File: src/rtl/diad_loader_pkg.sv
// Shared types and constants for the instruction-memory boot loader.
package diad_loader_pkg;

    // Loader frame-parsing states
    typedef enum logic [2:0] {
        IDLE,
        LEN_HI,
        LEN_LO,
        DATA,
        CSUM,
        VERIFY,
        DONE,
        ERR
    } ldr_state_t;

    // Frame start marker, only meaningful outside a frame
    localparam logic [7:0] LDR_SYNC = 8'hA5;

    // Number of bytes needed to carry one instruction word
    function automatic int ldr_bpw(input int data_w);
        return (data_w + 7) / 8;
    endfunction

endpackage

File: src/rtl/ldr_word_asm.sv
// Byte-to-word assembler: shifts bytes in MSB-first and flags the byte that
// completes a word. The assembled word is presented combinationally so the
// caller can capture it on the same edge that accepts the final byte.
module ldr_word_asm
    import diad_loader_pkg::*;
#(
    parameter int DATA_W = 24
) (
    input  logic              iw_clk,
    input  logic              iw_rst,
    input  logic              clear,
    input  logic              shift_en,
    input  logic [7:0]        byte_in,
    output logic [DATA_W-1:0] word,
    output logic              word_complete
);

    localparam int BPW   = ldr_bpw(DATA_W);
    localparam int SH_W  = BPW * 8;
    localparam int CNT_W = (BPW > 1) ? $clog2(BPW) : 1;
    localparam logic [CNT_W-1:0] LAST = CNT_W'(BPW - 1);

    logic [SH_W-1:0]  sh_q;
    logic [SH_W-1:0]  sh_next;
    logic [CNT_W-1:0] cnt_q;

    assign sh_next       = (sh_q << 8) | SH_W'(byte_in);
    assign word          = sh_next[DATA_W-1:0];
    assign word_complete = shift_en && (cnt_q == LAST);

    // Byte position within the current word; restarts on every new frame
    always_ff @(posedge iw_clk or posedge iw_rst) begin
        if (iw_rst) begin
            cnt_q <= '0;
        end else if (clear) begin
            cnt_q <= '0;
        end else if (shift_en) begin
            cnt_q <= word_complete ? '0 : cnt_q + CNT_W'(1);
        end
    end

    // Shift register holding the partially assembled word
    always_ff @(posedge iw_clk) begin
        if (shift_en) begin
            sh_q <= sh_next;
        end
    end

endmodule

File: src/rtl/imem_loader.sv
// imem_loader: parses a framed byte stream (sync, 16-bit word count, payload,
// XOR checksum), writes the words to instruction memory port 1 starting at
// BASE_ADDR, and releases the core reset only after a good checksum.
// Defining IMEM_LOADER_VERIFY_EN adds a readback pass over the written words
// before the core is released.
module imem_loader
    import diad_loader_pkg::*;
#(
    parameter int DATA_W = 24,
    parameter int ADDR_W = 24,
    parameter logic [ADDR_W-1:0] BASE_ADDR = '0
) (
    input  logic              iw_clk,
    input  logic              iw_rst,
    input  logic              iw_byte_valid,
    input  logic [7:0]        iw_byte,
    output logic              ow_byte_ready,
    output logic              ow_mem_we,
    output logic [ADDR_W-1:0] ow_mem_addr,
    output logic [DATA_W-1:0] ow_mem_wdata,
    input  logic [DATA_W-1:0] iw_mem_rdata,
    output logic              ow_core_rst,
    output logic              ow_done,
    output logic              ow_err
);

    ldr_state_t        state_q, state_d;
    logic [7:0]        len_hi_q;
    logic [15:0]       len_q;
    logic [15:0]       wcnt_q;
    logic [7:0]        csum_q;
    logic [ADDR_W-1:0] addr_q;
    logic              we_q;
    logic [DATA_W-1:0] wdata_q;
    logic              core_rst_q;
    logic              done_q;
    logic              err_q;

    logic              acc;
    logic              sync_start;
    logic              shift_en;
    logic              word_complete;
    logic              enter_verify;
    logic              good_csum;
    logic [DATA_W-1:0] asm_word;

    assign ow_byte_ready = (state_q != VERIFY);
    assign acc           = iw_byte_valid && ow_byte_ready;
    assign sync_start    = acc && (iw_byte == LDR_SYNC) &&
                           (state_q inside {IDLE, DONE, ERR});
    assign shift_en      = acc && (state_q == DATA);
    assign good_csum     = (iw_byte == csum_q);

    assign ow_mem_we    = we_q;
    assign ow_mem_addr  = addr_q;
    assign ow_mem_wdata = wdata_q;
    assign ow_core_rst  = core_rst_q;
    assign ow_done      = done_q;
    assign ow_err       = err_q;

    ldr_word_asm #(
        .DATA_W(DATA_W)
    ) u_word_asm (
        .iw_clk       (iw_clk),
        .iw_rst       (iw_rst),
        .clear        (sync_start),
        .shift_en     (shift_en),
        .byte_in      (iw_byte),
        .word         (asm_word),
        .word_complete(word_complete)
    );

`ifdef IMEM_LOADER_VERIFY_EN
    localparam int BPW  = ldr_bpw(DATA_W);
    localparam int SH_W = BPW * 8;

    logic [15:0] vcnt_q;
    logic [7:0]  rb_xor_q;
    logic [7:0]  rb_final;

    // XOR of all bytes of a word, matching how the sender built the checksum
    function automatic logic [7:0] fold_bytes(input logic [DATA_W-1:0] w);
        logic [SH_W-1:0] x;
        logic [7:0]      r;
        x = SH_W'(w);
        r = '0;
        for (int i = 0; i < BPW; i++) begin
            r = r ^ x[i*8 +: 8];
        end
        return r;
    endfunction

    assign rb_final     = rb_xor_q ^ fold_bytes(iw_mem_rdata);
    assign enter_verify = (state_q == CSUM) && (state_d == VERIFY);

    // Readback pass: cycle k issues address k, data for k-1 arrives alongside
    always_ff @(posedge iw_clk or posedge iw_rst) begin
        if (iw_rst) begin
            vcnt_q   <= '0;
            rb_xor_q <= '0;
        end else if (enter_verify) begin
            vcnt_q   <= '0;
            rb_xor_q <= '0;
        end else if (state_q == VERIFY) begin
            vcnt_q <= vcnt_q + 16'd1;
            if (vcnt_q != 16'd0) begin
                rb_xor_q <= rb_final;
            end
        end
    end
`else
    logic rdata_unused;
    assign rdata_unused = ^iw_mem_rdata;
    assign enter_verify = 1'b0;
`endif

    // Next-state decode for the frame parser
    always_comb begin
        state_d = state_q;
        case (state_q)
            IDLE, DONE, ERR: begin
                if (sync_start) state_d = LEN_HI;
            end
            LEN_HI: begin
                if (acc) state_d = LEN_LO;
            end
            LEN_LO: begin
                if (acc) state_d = ({len_hi_q, iw_byte} != 16'd0) ? DATA : CSUM;
            end
            DATA: begin
                if (word_complete && ((wcnt_q + 16'd1) == len_q)) state_d = CSUM;
            end
            CSUM: begin
                if (acc) begin
`ifdef IMEM_LOADER_VERIFY_EN
                    if (!good_csum)          state_d = ERR;
                    else if (len_q == 16'd0) state_d = DONE;
                    else                     state_d = VERIFY;
`else
                    state_d = good_csum ? DONE : ERR;
`endif
                end
            end
`ifdef IMEM_LOADER_VERIFY_EN
            VERIFY: begin
                if (vcnt_q == len_q) state_d = (rb_final == csum_q) ? DONE : ERR;
            end
`endif
            default: state_d = IDLE;
        endcase
    end

    // Control: state, write strobe, address walk and load status
    always_ff @(posedge iw_clk or posedge iw_rst) begin
        if (iw_rst) begin
            state_q    <= IDLE;
            we_q       <= 1'b0;
            addr_q     <= BASE_ADDR;
            wdata_q    <= '0;
            core_rst_q <= 1'b1;
            done_q     <= 1'b0;
            err_q      <= 1'b0;
            csum_q     <= '0;
            wcnt_q     <= '0;
        end else begin
            state_q <= state_d;
            we_q    <= word_complete;
            if (word_complete) begin
                wdata_q <= asm_word;
            end

            if (sync_start || enter_verify) begin
                addr_q <= BASE_ADDR;
            end else if (we_q || (state_q == VERIFY)) begin
                addr_q <= addr_q + ADDR_W'(1);
            end

            if (sync_start) begin
                csum_q <= '0;
                wcnt_q <= '0;
            end else begin
                if (shift_en)      csum_q <= csum_q ^ iw_byte;
                if (word_complete) wcnt_q <= wcnt_q + 16'd1;
            end

            if (sync_start) begin
                core_rst_q <= 1'b1;
                done_q     <= 1'b0;
                err_q      <= 1'b0;
            end else if (state_d == DONE) begin
                core_rst_q <= 1'b0;
                done_q     <= 1'b1;
            end else if (state_d == ERR) begin
                err_q      <= 1'b1;
            end
        end
    end

    // Frame length capture
    always_ff @(posedge iw_clk) begin
        if (acc && (state_q == LEN_HI)) len_hi_q <= iw_byte;
        if (acc && (state_q == LEN_LO)) len_q    <= {len_hi_q, iw_byte};
    end

endmodule

File: config.mk
export PLATFORM = asap7
export DESIGN_NAME = imem_loader
export DESIGN_NICKNAME = d
export VERILOG_FILES = /design/src/rtl/diad_loader_pkg.sv /design/src/rtl/ldr_word_asm.sv /design/src/rtl/imem_loader.sv
export SDC_FILE = /design/constraint.sdc
export NUM_CORES = 1
export LEC_CHECK = 0
export ABC_CLOCK_PERIOD_IN_PS = 566
export BUFFER_PORTS_ARGS = -buffer_cell BUFx4_ASAP7_75t_R
export CAP_MARGIN = 0
export CORE_UTILIZATION = 59
export CORNER = BC
export CTS_CLUSTER_SIZE = 8
export DETAILED_ROUTE_END_ITERATION = 6
export GPL_TIMING_DRIVEN = 1
export PLACE_DENSITY = 0.8
export RECOVER_POWER = 25
export REMOVE_ABC_BUFFERS = 1
export SYNTH_ARGS = -nofsm -noshare
export SYNTH_HDL_FRONTEND = slang
export SYNTH_HIERARCHICAL = 1
export SYNTH_MINIMUM_KEEP_SIZE = 0
export SYNTH_SLANG_ARGS = --single-unit
export TNS_END_PERCENT = 5
File: constraint.sdc
# times in ps, capacitances in fF
create_clock -name iw_clk -period 566 [get_ports iw_clk]
set_clock_uncertainty 20 [all_clocks]
set_input_delay 28.3 -clock iw_clk [delete_from_list [all_inputs] [get_ports iw_clk]]
set_output_delay 28.3 -clock iw_clk [all_outputs]
set_load 0.5 [all_outputs]
==> results.py, run 1 <==
metrics = {
    "yosys": {
        "netlist.area_leader.share_pct": 34.2,
        "netlist_instances": 637,
        "postSynthAreaPerCell_sq_um": 0.141,
        "synthTopCellsByArea": "DFFASRHQNx1 (34%), DFFHQNx1 (13%), XNOR2x2 (6.2%)",
        "ys_seq_area_share_pct": 47.1,
        "synth.cell_area_sq_um": 89.9,
        "synth_area_leader_cell": "DFFASRHQNx1",
        "synth_cell_types": 32,
        "yosysWarnings": 33,
        "synth_seq_cells": 121,
    },
    "clock_tree": {
        "cts_max_path_buffers": 2,
        "clkLatencyLatePin_ps": 61,
        "numClockSinks": 121,
        "htreeDepth": 4,
        "clkTransAtPathRegs_ps": 11,
        "cts_buffers": 17,
        "root_buffer": "BUFx4",
        "cts_setup_buffers": 0,
        "cts_tree": "built",
    },
    "timing": {
        "fin_tns_setup_ps": 0,
        "hold_violations": 0,
        "slew_headroom_pct": 28.4,
        "grt_setup_unrepaired": "false",
        "worstMarginPinSlew_ps": 229,
        "fin_crit_sh_pct": 69.4,
        "finalSetupViolations": 0,
        "slew_violations": 0,
        "whs_ps": 2.65,
        "period_minus_slack_ps": 393,
        "fmax_mhz": 2540,
    },
    "route": {
        "first_pass_iters": 4,
        "via_per_inst": 6.71,
        "wl_per_cell_um": 1.82,
        "drc": 0,
        "vias": 5941,
        "wirelength_um": 1610,
        "ant_nets": 0,
        "first_iter_violations": 144,
    },
    "power_and_ir_drop": {
        "finalPower_mw": 1.55,
        "leakagePower_nw": 61.2,
        "peakVddDrop_uv": 3900,
        "powerDensity_nw_per_um2": 14700,
    },
    "status": {
        "status": "completed",
    },
    "setup_path": {
        "reg2reg_depth": 10,
        "startpoint_type": "flop",
        "r2r-end": "wcnt_q[11]",
        "crit_arrival_ps": 419,
        "endpoint_kind": "flop",
        "cp_max_fo": 57,
        "cp.required_ps": 592,
        "rr_startpoint": "state_q[1]",
        "critical_path_class": "reg2reg",
        "r2r_setup_slack_ps": 173,
    },
    "final_layout": {
        "mostFrequentLayoutCells": "INVx1 (94), DFFASRHQNx1 (81), TIEHIx1 (81), BUFx4 (64), OA21x2 (48)",
        "mostFrequentLayoutCell": "INVx1",
        "nNetsFinal": 817,
        "syn_to_final_growth_pct": 17.6,
        "fin_area_sq_um": 106,
        "instances_no_fill": 885,
        "drive_gt1_share_pct": 33.0,
        "antenna_cells": 0,
    },
    "die": {
        "core_sq_um": 150,
        "die_x_um": 14.3,
        "dieArea_sq_um": 206,
        "rows": 45,
        "initial_core_util_pct": 60.1,
        "io-pin-count": 88,
        "die_h_um": 14.3,
    },
    "placement": {
        "port_buffers": 63,
        "dp_cells": 828,
        "place_hpwl_um": 1070,
        "place.gp.congestion": 0.550,
        "dpl-instance-area_sq_um": 98.9,
    },
    "worst_hold_path": {
        "min_path_cells": 4,
        "hold_path.class": "in2reg",
        "min_from": "iw_byte[6]",
        "min_to": "u_word_asm/sh_q[6]",
    },
    "grt": {
        "grt_max_degree": 58,
        "grt_pass1_wl_um": 2650,
        "track_usage_pct": 9.78,
        "grt_pass1_vias": 5580,
        "overflow": 0,
    },
    "job": {
        "cap_viol_max_count": 0,
    },
}
cells by family (layout without fill, tap and decap cells):
family          after synthesis  after routing  synth area share, %
flops                       121            121                 47.1
xor+xnor                     49             49                 8.78
buf+inv                     138            217                 8.81
compound gates              128            128                 15.1
other cells                   2             81               0.0973
simple gates                199            199                 20.1
layer usage:
metal  GRT usage [%]  wire length (um)  vias to the layer above  share of wire (%)
M1                 -                 -                     2259                  -
M2              22.2               595                     3322                 37
M3              19.9               834                      309                 52
M4              2.65               132                       51                8.2
M5              3.07                45                        0                2.8
M6                 0                 0                        0                  0
M7                 0                 0                        -                  0
how the worst max path moves through the flow:
stage	from	end	slack, ps	cells after the start
2_1_floorplan	state_q[1]	ow_err	7	11
3_3_place_gp	state_q[1]	wcnt_q[11]	175	10
3_5_place_dp	state_q[1]	wcnt_q[11]	173	10
4_1_cts	state_q[1]	wcnt_q[11]	169	10
5_1_grt	state_q[1]	wcnt_q[11]	159	10
6_report	state_q[1]	wcnt_q[11]	173	10
critical path, cell delays in order (launching register included):
cell and delay [ps]:
DFFASRHQNx1 60, INVx1 29, AND3x1 32, AND2x2 21, AND3x1 37, INVx1 14, BUFx3 42, OR3x1 48
OR4x1 31, XOR2x2 25, AND2x2 14
report_power, final:
part / internal [mW] / switching, mW
logic: 0.355 / 0.222
registers: 0.492 / 0.126
clock network: 0.217 / 0.141
synth_stat cells, drive strengths merged:
cell type and instances:
OR4 17, OA21 48, OAI22 1, AO21 30, DFFASRHQN 81, INV 94, AND4 5, NOR3 1
OR2 6, TIEHI 2, AOI21 23, BUF 44, AND2 25, NAND2 41, XNOR2 37, DFFHQN 40
OAI21 17, AO22 1, OR5 8, XOR2 12, OR3 18, OA31 1, OA211 7, AND3 47
NOR2 31
layout make-up:
type,instances,area [sq um]
sequential,121,42.4
tie,81,3.54
timing repair buffer,91,8.50
fill,722,43.9
inverter,94,4.11
tap,90,2.62
multi-input combinational,376,39.5
clock buffer,23,4.32
clock inverter,9,0.758
sequential cells by signal, indices dropped and copies added (netlist names), 2 cells and up:
name,flops
ow_mem_addr,24
ow_mem_wdata,24
len_q,16
csum_q,8
len_hi_q,8
u_word_asm/sh_q,16
wcnt_q,16
u_word_asm/cnt_q,2
state_q,3
through the flow:
| step | util [%] | setup slack [ps] |
|---|---|---|
| after floorplan | - | 6.81 |
| after global placement | 66.1 | 175 |
| after detailed placement | 66.1 | 173 |
| after CTS | 70.6 | 169 |
| after global routing | 70.7 | 159 |
| final | 70.7 | 173 |
repair_timing:
action / CTS / global route
gates resized for setup: 0 / 0
endpoints found under the hold margin: 74 / 3
hold buffers: 23 / 2
Note: power is estimated with default switching activity, not from simulation.
==> run 2: changes to the inputs <==
- ABC_CLOCK_PERIOD_IN_PS: 566 -> 360
- CORE_UTILIZATION: 59 -> 53
- PLACE_DENSITY: 0.8 -> 0.76
- clock period: 566 -> 360 ps (I/O delays scaled with it)
==> run 2 against run 1 <==
  * The flow now finishes with violations (hold timing)
  * Final cell count rose by 3.2%
  * Register-to-register slack got worse by 140 ps
  * Hold slack got worse by 2.8 ps
  * Sequential share of layout area decreased by 0.96 points
  * Fmax grew 19%
  * Worst setup slack got worse by 140 ps
  * Power rose by 63%
  * Clock power rose by 73%
  * Sequential power rose by 54%
  * First-iteration DRC count shrank 7.6%
  * Via count rose by 1.3%
  * Non-clock buffer count increased by 24
  * Largest cell class unchanged
  * Largest power group is now combinational cells
==> results.py, run 2 (synthesis results as in run 1) <==
metrics = {
    "clock_tree": {
        "cts_tree": "built",
        "ctsResizeCount": 0,
        "hold_buffers": 40,
        "cts_max_path_buffers": 2,
        "cts_setup_buffers": 0,
        "htreeDepth": 4,
        "clkTransAtPathRegs_ps": 12,
        "root_buffer": "BUFx4",
        "cts_buffers": 17,
        "numClockSinks": 121,
        "clkLatencyLatePin_ps": 61,
    },
    "setup_path": {
        "cp_max_fo": 8,
        "cp.required_ps": 396,
        "endpoint_kind": "flop",
        "reg2reg_depth": 8,
        "startpoint_type": "flop",
        "crit_arrival_ps": 367,
        "critical_path_class": "reg2reg",
    },
    "final_layout": {
        "mostFrequentLayoutCells": "INVx1 (94), DFFASRHQNx1 (81), TIEHIx1 (81), BUFx4 (64), OA21x2 (48)",
        "multi_input_area_sq_um": 39.5,
        "drive_gt1_share_pct": 34.9,
        "register_area_sq_um": 42.4,
        "antenna_cells": 0,
        "mostFrequentLayoutCell": "INVx1",
        "nNetsFinal": 841,
        "nFillCells": 765,
        "fin_area_sq_um": 108,
        "instances_no_fill": 913,
        "syn_to_final_growth_pct": 20.5,
    },
    "placement": {
        "place_hpwl_um": 1090,
        "port_buffers": 63,
        "dpl-instance-area_sq_um": 99.9,
        "dp_cells": 841,
        "place.gp.congestion": 0.586,
    },
    "worst_hold_path": {
        "hold_path.class": "in2async",
    },
    "route": {
        "via_per_inst": 6.59,
        "wirelength_um": 1610,
        "wl_m2_um": 617,
        "first_iter_violations": 133,
        "first_pass_iters": 4,
        "drc": 0,
        "wl_per_cell_um": 1.76,
        "wl_m4_um": 148,
        "vias": 6021,
        "dr_wl_m3_um": 810,
        "ant_nets": 0,
    },
    "timing": {
        "fmax_mhz": 3020,
        "grt_setup_unrepaired": "false",
        "slew_headroom_pct": 27.5,
        "worstMarginPinSlew_ps": 232,
        "period_minus_slack_ps": 331,
        "fin_crit_sh_pct": 91.9,
        "slew_violations": 0,
        "fin_tns_setup_ps": 0,
        "finalSetupViolations": 0,
        "hold_violations": 1,
        "whs_ps": -0.144,
    },
    "status": {
        "failed_checks": "hold timing",
        "status": "complete, but fails checks",
    },
    "die": {
        "initial_core_util_pct": 54.6,
        "dieArea_sq_um": 226,
        "rows": 47,
        "die_h_um": 15.0,
        "die_x_um": 15.0,
        "core_sq_um": 164,
        "io-pin-count": 88,
    },
    "job": {
        "cap_viol_max_count": 0,
    },
    "grt": {
        "grt_pass1_vias": 5671,
        "track_usage_pct": 8.97,
        "grt_max_degree": 58,
        "grt_pass1_wl_um": 2660,
        "overflow": 0,
    },
    "power_and_ir_drop": {
        "leakagePower_nw": 63.6,
        "finalPower_mw": 2.53,
        "powerDensity_nw_per_um2": 23300,
        "peakVddDrop_uv": 6720,
    },
}
[run 2: path summary, 6_finish.rpt]
kind | start | endpoint | slack [ps]
worst max register to register | wcnt_q[0] | ow_err | 29
max in group asynchronous | iw_rst | wcnt_q[9] | 124
min in group iw_clk | iw_byte[6] | u_word_asm/sh_q[6] | 4
worst min register to register | len_q[9] | len_q[9] | 19
worst min-delay path | iw_rst | u_word_asm/cnt_q[0] | -0.1
worst max-delay path | wcnt_q[0] | ow_err | 29
[run 2: where the power goes]
part           internal (mW)  total, mW  switching, mW
logic                  0.585      0.962          0.377
clock network          0.397      0.618          0.220
registers              0.773      0.948          0.175
[run 2: final cells by class]
cell class / instances / area share, %
Sequential cell: 121 / 39.1
Multi-Input combinational cell: 376 / 36.5
Timing Repair Buffer: 115 / 9.64
Clock buffer: 25 / 4.62
Inverter: 94 / 3.80
Tie cell: 81 / 3.27
Tap cell: 94 / 2.53
Clock inverter: 7 / 0.565
[run 2: per-layer routing]
metal | global-route usage [%] | part of all wire (%)
M7 | 0 | 0
M6 | 0 | 0
M5 | 2.01 | 2.0
M4 | 3.03 | 9.2
M3 | 18.3 | 50
M2 | 20.6 | 38
[run 2: metrics by stage]
| stage | util, % | setup WS (ps) |
|---|---|---|
| 2_1_floorplan | - | -199 |
| 3_3_place_gp | 60.7 | 36.1 |
| 3_5_place_dp | 60.7 | 34.4 |
| 4_1_cts | 65.9 | 31.8 |
| 5_1_grt | 65.9 | 22.9 |
| 6_report | 65.9 | 29.2 |
[run 2: critical path: stages, from the launching register on]
cell         delay, ps
DFFASRHQNx1         60
OR4x2               48
NOR2x1              17
AND3x1              36
XNOR2x2             30
OR5x1               32
OR4x1               36
AO21x2              23
AO22x2              19
==> run 3: changes to the inputs <==
- RECOVER_POWER: 25 -> unset
==> run 3 against run 2 <==
  * The run now ends clean
  * Non-clock buffer count unchanged
  * Fmax unchanged
  * Critical path depth unchanged
  * Worst setup slack unchanged
  * Routed wire length unchanged
  * Die area stayed put
  * Largest power group unchanged
==> results.py, run 3 (synthesis results as in run 1) <==
metrics = {
    "status": {
        "status": "completed",
    },
    "clock_tree": {
        "cts_tree": "built",
        "ctsResizeCount": 0,
        "htreeDepth": 4,
        "clkLatencyLatePin_ps": 61,
        "cts_max_path_buffers": 2,
        "cts_buffers": 17,
        "numClockSinks": 121,
        "root_buffer": "BUFx4",
        "clkTransAtPathRegs_ps": 12,
    },
    "final_layout": {
        "mostFrequentLayoutCells": "INVx1 (93), DFFASRHQNx1 (81), TIEHIx1 (81), BUFx4 (64), OA21x2 (48)",
        "mostFrequentLayoutCell": "INVx1",
        "nNetsFinal": 841,
        "drive_gt1_share_pct": 35.0,
        "syn_to_final_growth_pct": 20.6,
        "nFillCells": 763,
        "antenna_cells": 0,
    },
    "route": {
        "wirelength_um": 1610,
        "drc": 0,
        "wl_per_cell_um": 1.76,
        "via_per_inst": 6.60,
        "vias": 6022,
        "first_iter_violations": 133,
        "ant_nets": 0,
        "first_pass_iters": 4,
    },
    "timing": {
        "fmax_mhz": 3020,
        "slew_headroom_pct": 60.0,
        "whs_ps": 1.09,
        "finalSetupViolations": 0,
        "slew_violations": 0,
        "grt_setup_unrepaired": "false",
        "period_minus_slack_ps": 331,
        "hold_violations": 0,
        "worstMarginPinSlew_ps": 128,
        "fin_crit_sh_pct": 91.9,
    },
    "die": {
        "dieArea_sq_um": 226,
        "die_h_um": 15.0,
        "rows": 47,
        "io-pin-count": 88,
        "initial_core_util_pct": 54.6,
        "core_sq_um": 164,
        "die_x_um": 15.0,
    },
    "setup_path": {
        "startpoint_type": "flop",
        "critical_path_class": "reg2reg",
        "reg2reg_depth": 8,
        "crit_arrival_ps": 367,
        "r2r_setup_slack_ps": 29,
        "cp_max_fo": 8,
        "endpoint_kind": "flop",
        "cp.required_ps": 396,
    },
    "power_and_ir_drop": {
        "powerDensity_nw_per_um2": 23300,
        "peakVddDrop_uv": 6720,
        "leakagePower_nw": 63.7,
        "finalPower_mw": 2.53,
    },
    "grt": {
        "grt_max_degree": 58,
        "track_usage_pct": 8.97,
        "grt_pass1_wl_um": 2660,
        "grt_pass1_vias": 5671,
        "overflow": 0,
    },
    "placement": {
        "place_hpwl_um": 1090,
        "place.gp.congestion": 0.586,
        "port_buffers": 63,
    },
    "worst_hold_path": {
        "hold_path.class": "in2async",
    },
    "job": {
        "cap_viol_max_count": 0,
    },
}
run 3: changes by cell type in the layout (fill, tap and decap cells not counted):
cell | before | now
INVx2 | 0 | 1
INVx1 | 94 | 93
BUFx2 | 41 | 40
BUFx6f | 1 | 2
run 3: area by class of cell:
class | count | area, sq um | area share, %
Clock buffer | 25 | 5.00 | 4.61
Timing Repair Buffer | 115 | 10.5 | 9.70
Sequential cell | 121 | 42.4 | 39.1
Clock inverter | 7 | 0.612 | 0.565
Inverter | 94 | 4.13 | 3.81
Multi-Input combinational cell | 376 | 39.5 | 36.4
Tie cell | 81 | 3.54 | 3.27
Tap cell | 94 | 2.74 | 2.53
run 3: power by group:
| group | switching, mW | internal [mW] | total, mW |
|---|---|---|---|
| clock | 0.220 | 0.397 | 0.618 |
| sequential | 0.175 | 0.772 | 0.948 |
| combinational | 0.377 | 0.585 | 0.963 |
| total | 0.773 | 1.76 | 2.53 |
run 3: worst paths after layout:
kind / startpoint / endpoint
min reg2reg: len_q[9] / len_q[9]
min in group iw_clk: iw_byte[6] / u_word_asm/sh_q[6]
max in group asynchronous: iw_rst / wcnt_q[9]
min: iw_rst / u_word_asm/cnt_q[0]
max reg2reg: wcnt_q[0] / ow_err
max: wcnt_q[0] / ow_err
run 3: metal layers:
| metal | global-route usage, % | wire, um | up-vias |
|---|---|---|---|
| M1 | - | - | 2308 |
| M2 | 20.6 | 617 | 3338 |
| M5 | 2.01 | 32 | 0 |
| M6 | 0 | 0 | 0 |
| M7 | 0 | 0 | - |
| M3 | 18.3 | 810 | 335 |
| M4 | 3.03 | 148 | 41 |
run 3: repair_timing:
item / 4_1_cts / 5_1_grt
endpoints found under the hold margin: 87 / 0
setup buffers: 0 / 0
hold buffers: 40 / 0
run 3: critical path: stages, from the launching register on:
cell and delay (ps):
DFFASRHQNx1 60, OR4x2 48, NOR2x1 17, AND3x1 36, XNOR2x2 30, OR5x1 32, OR4x1 36, AO21x2 23
AO22x2 19
run 3: through the flow:
stage | instances | util, % | worst slack [ps] | setup TNS, ps | instance area, sq um
6_report | 913 | 65.9 | 29.2 | 0 | 108
5_1_grt | 913 | 65.9 | 22.9 | 0 | 108
4_1_cts | 913 | 65.9 | 31.8 | 0 | 108
3_5_place_dp | 841 | 60.7 | 34.4 | 0 | 99.9
3_3_place_gp | 841 | 60.7 | 36.1 | 0 | 99.9
2_1_floorplan | 672 | - | -199 | -4218 | 89.5
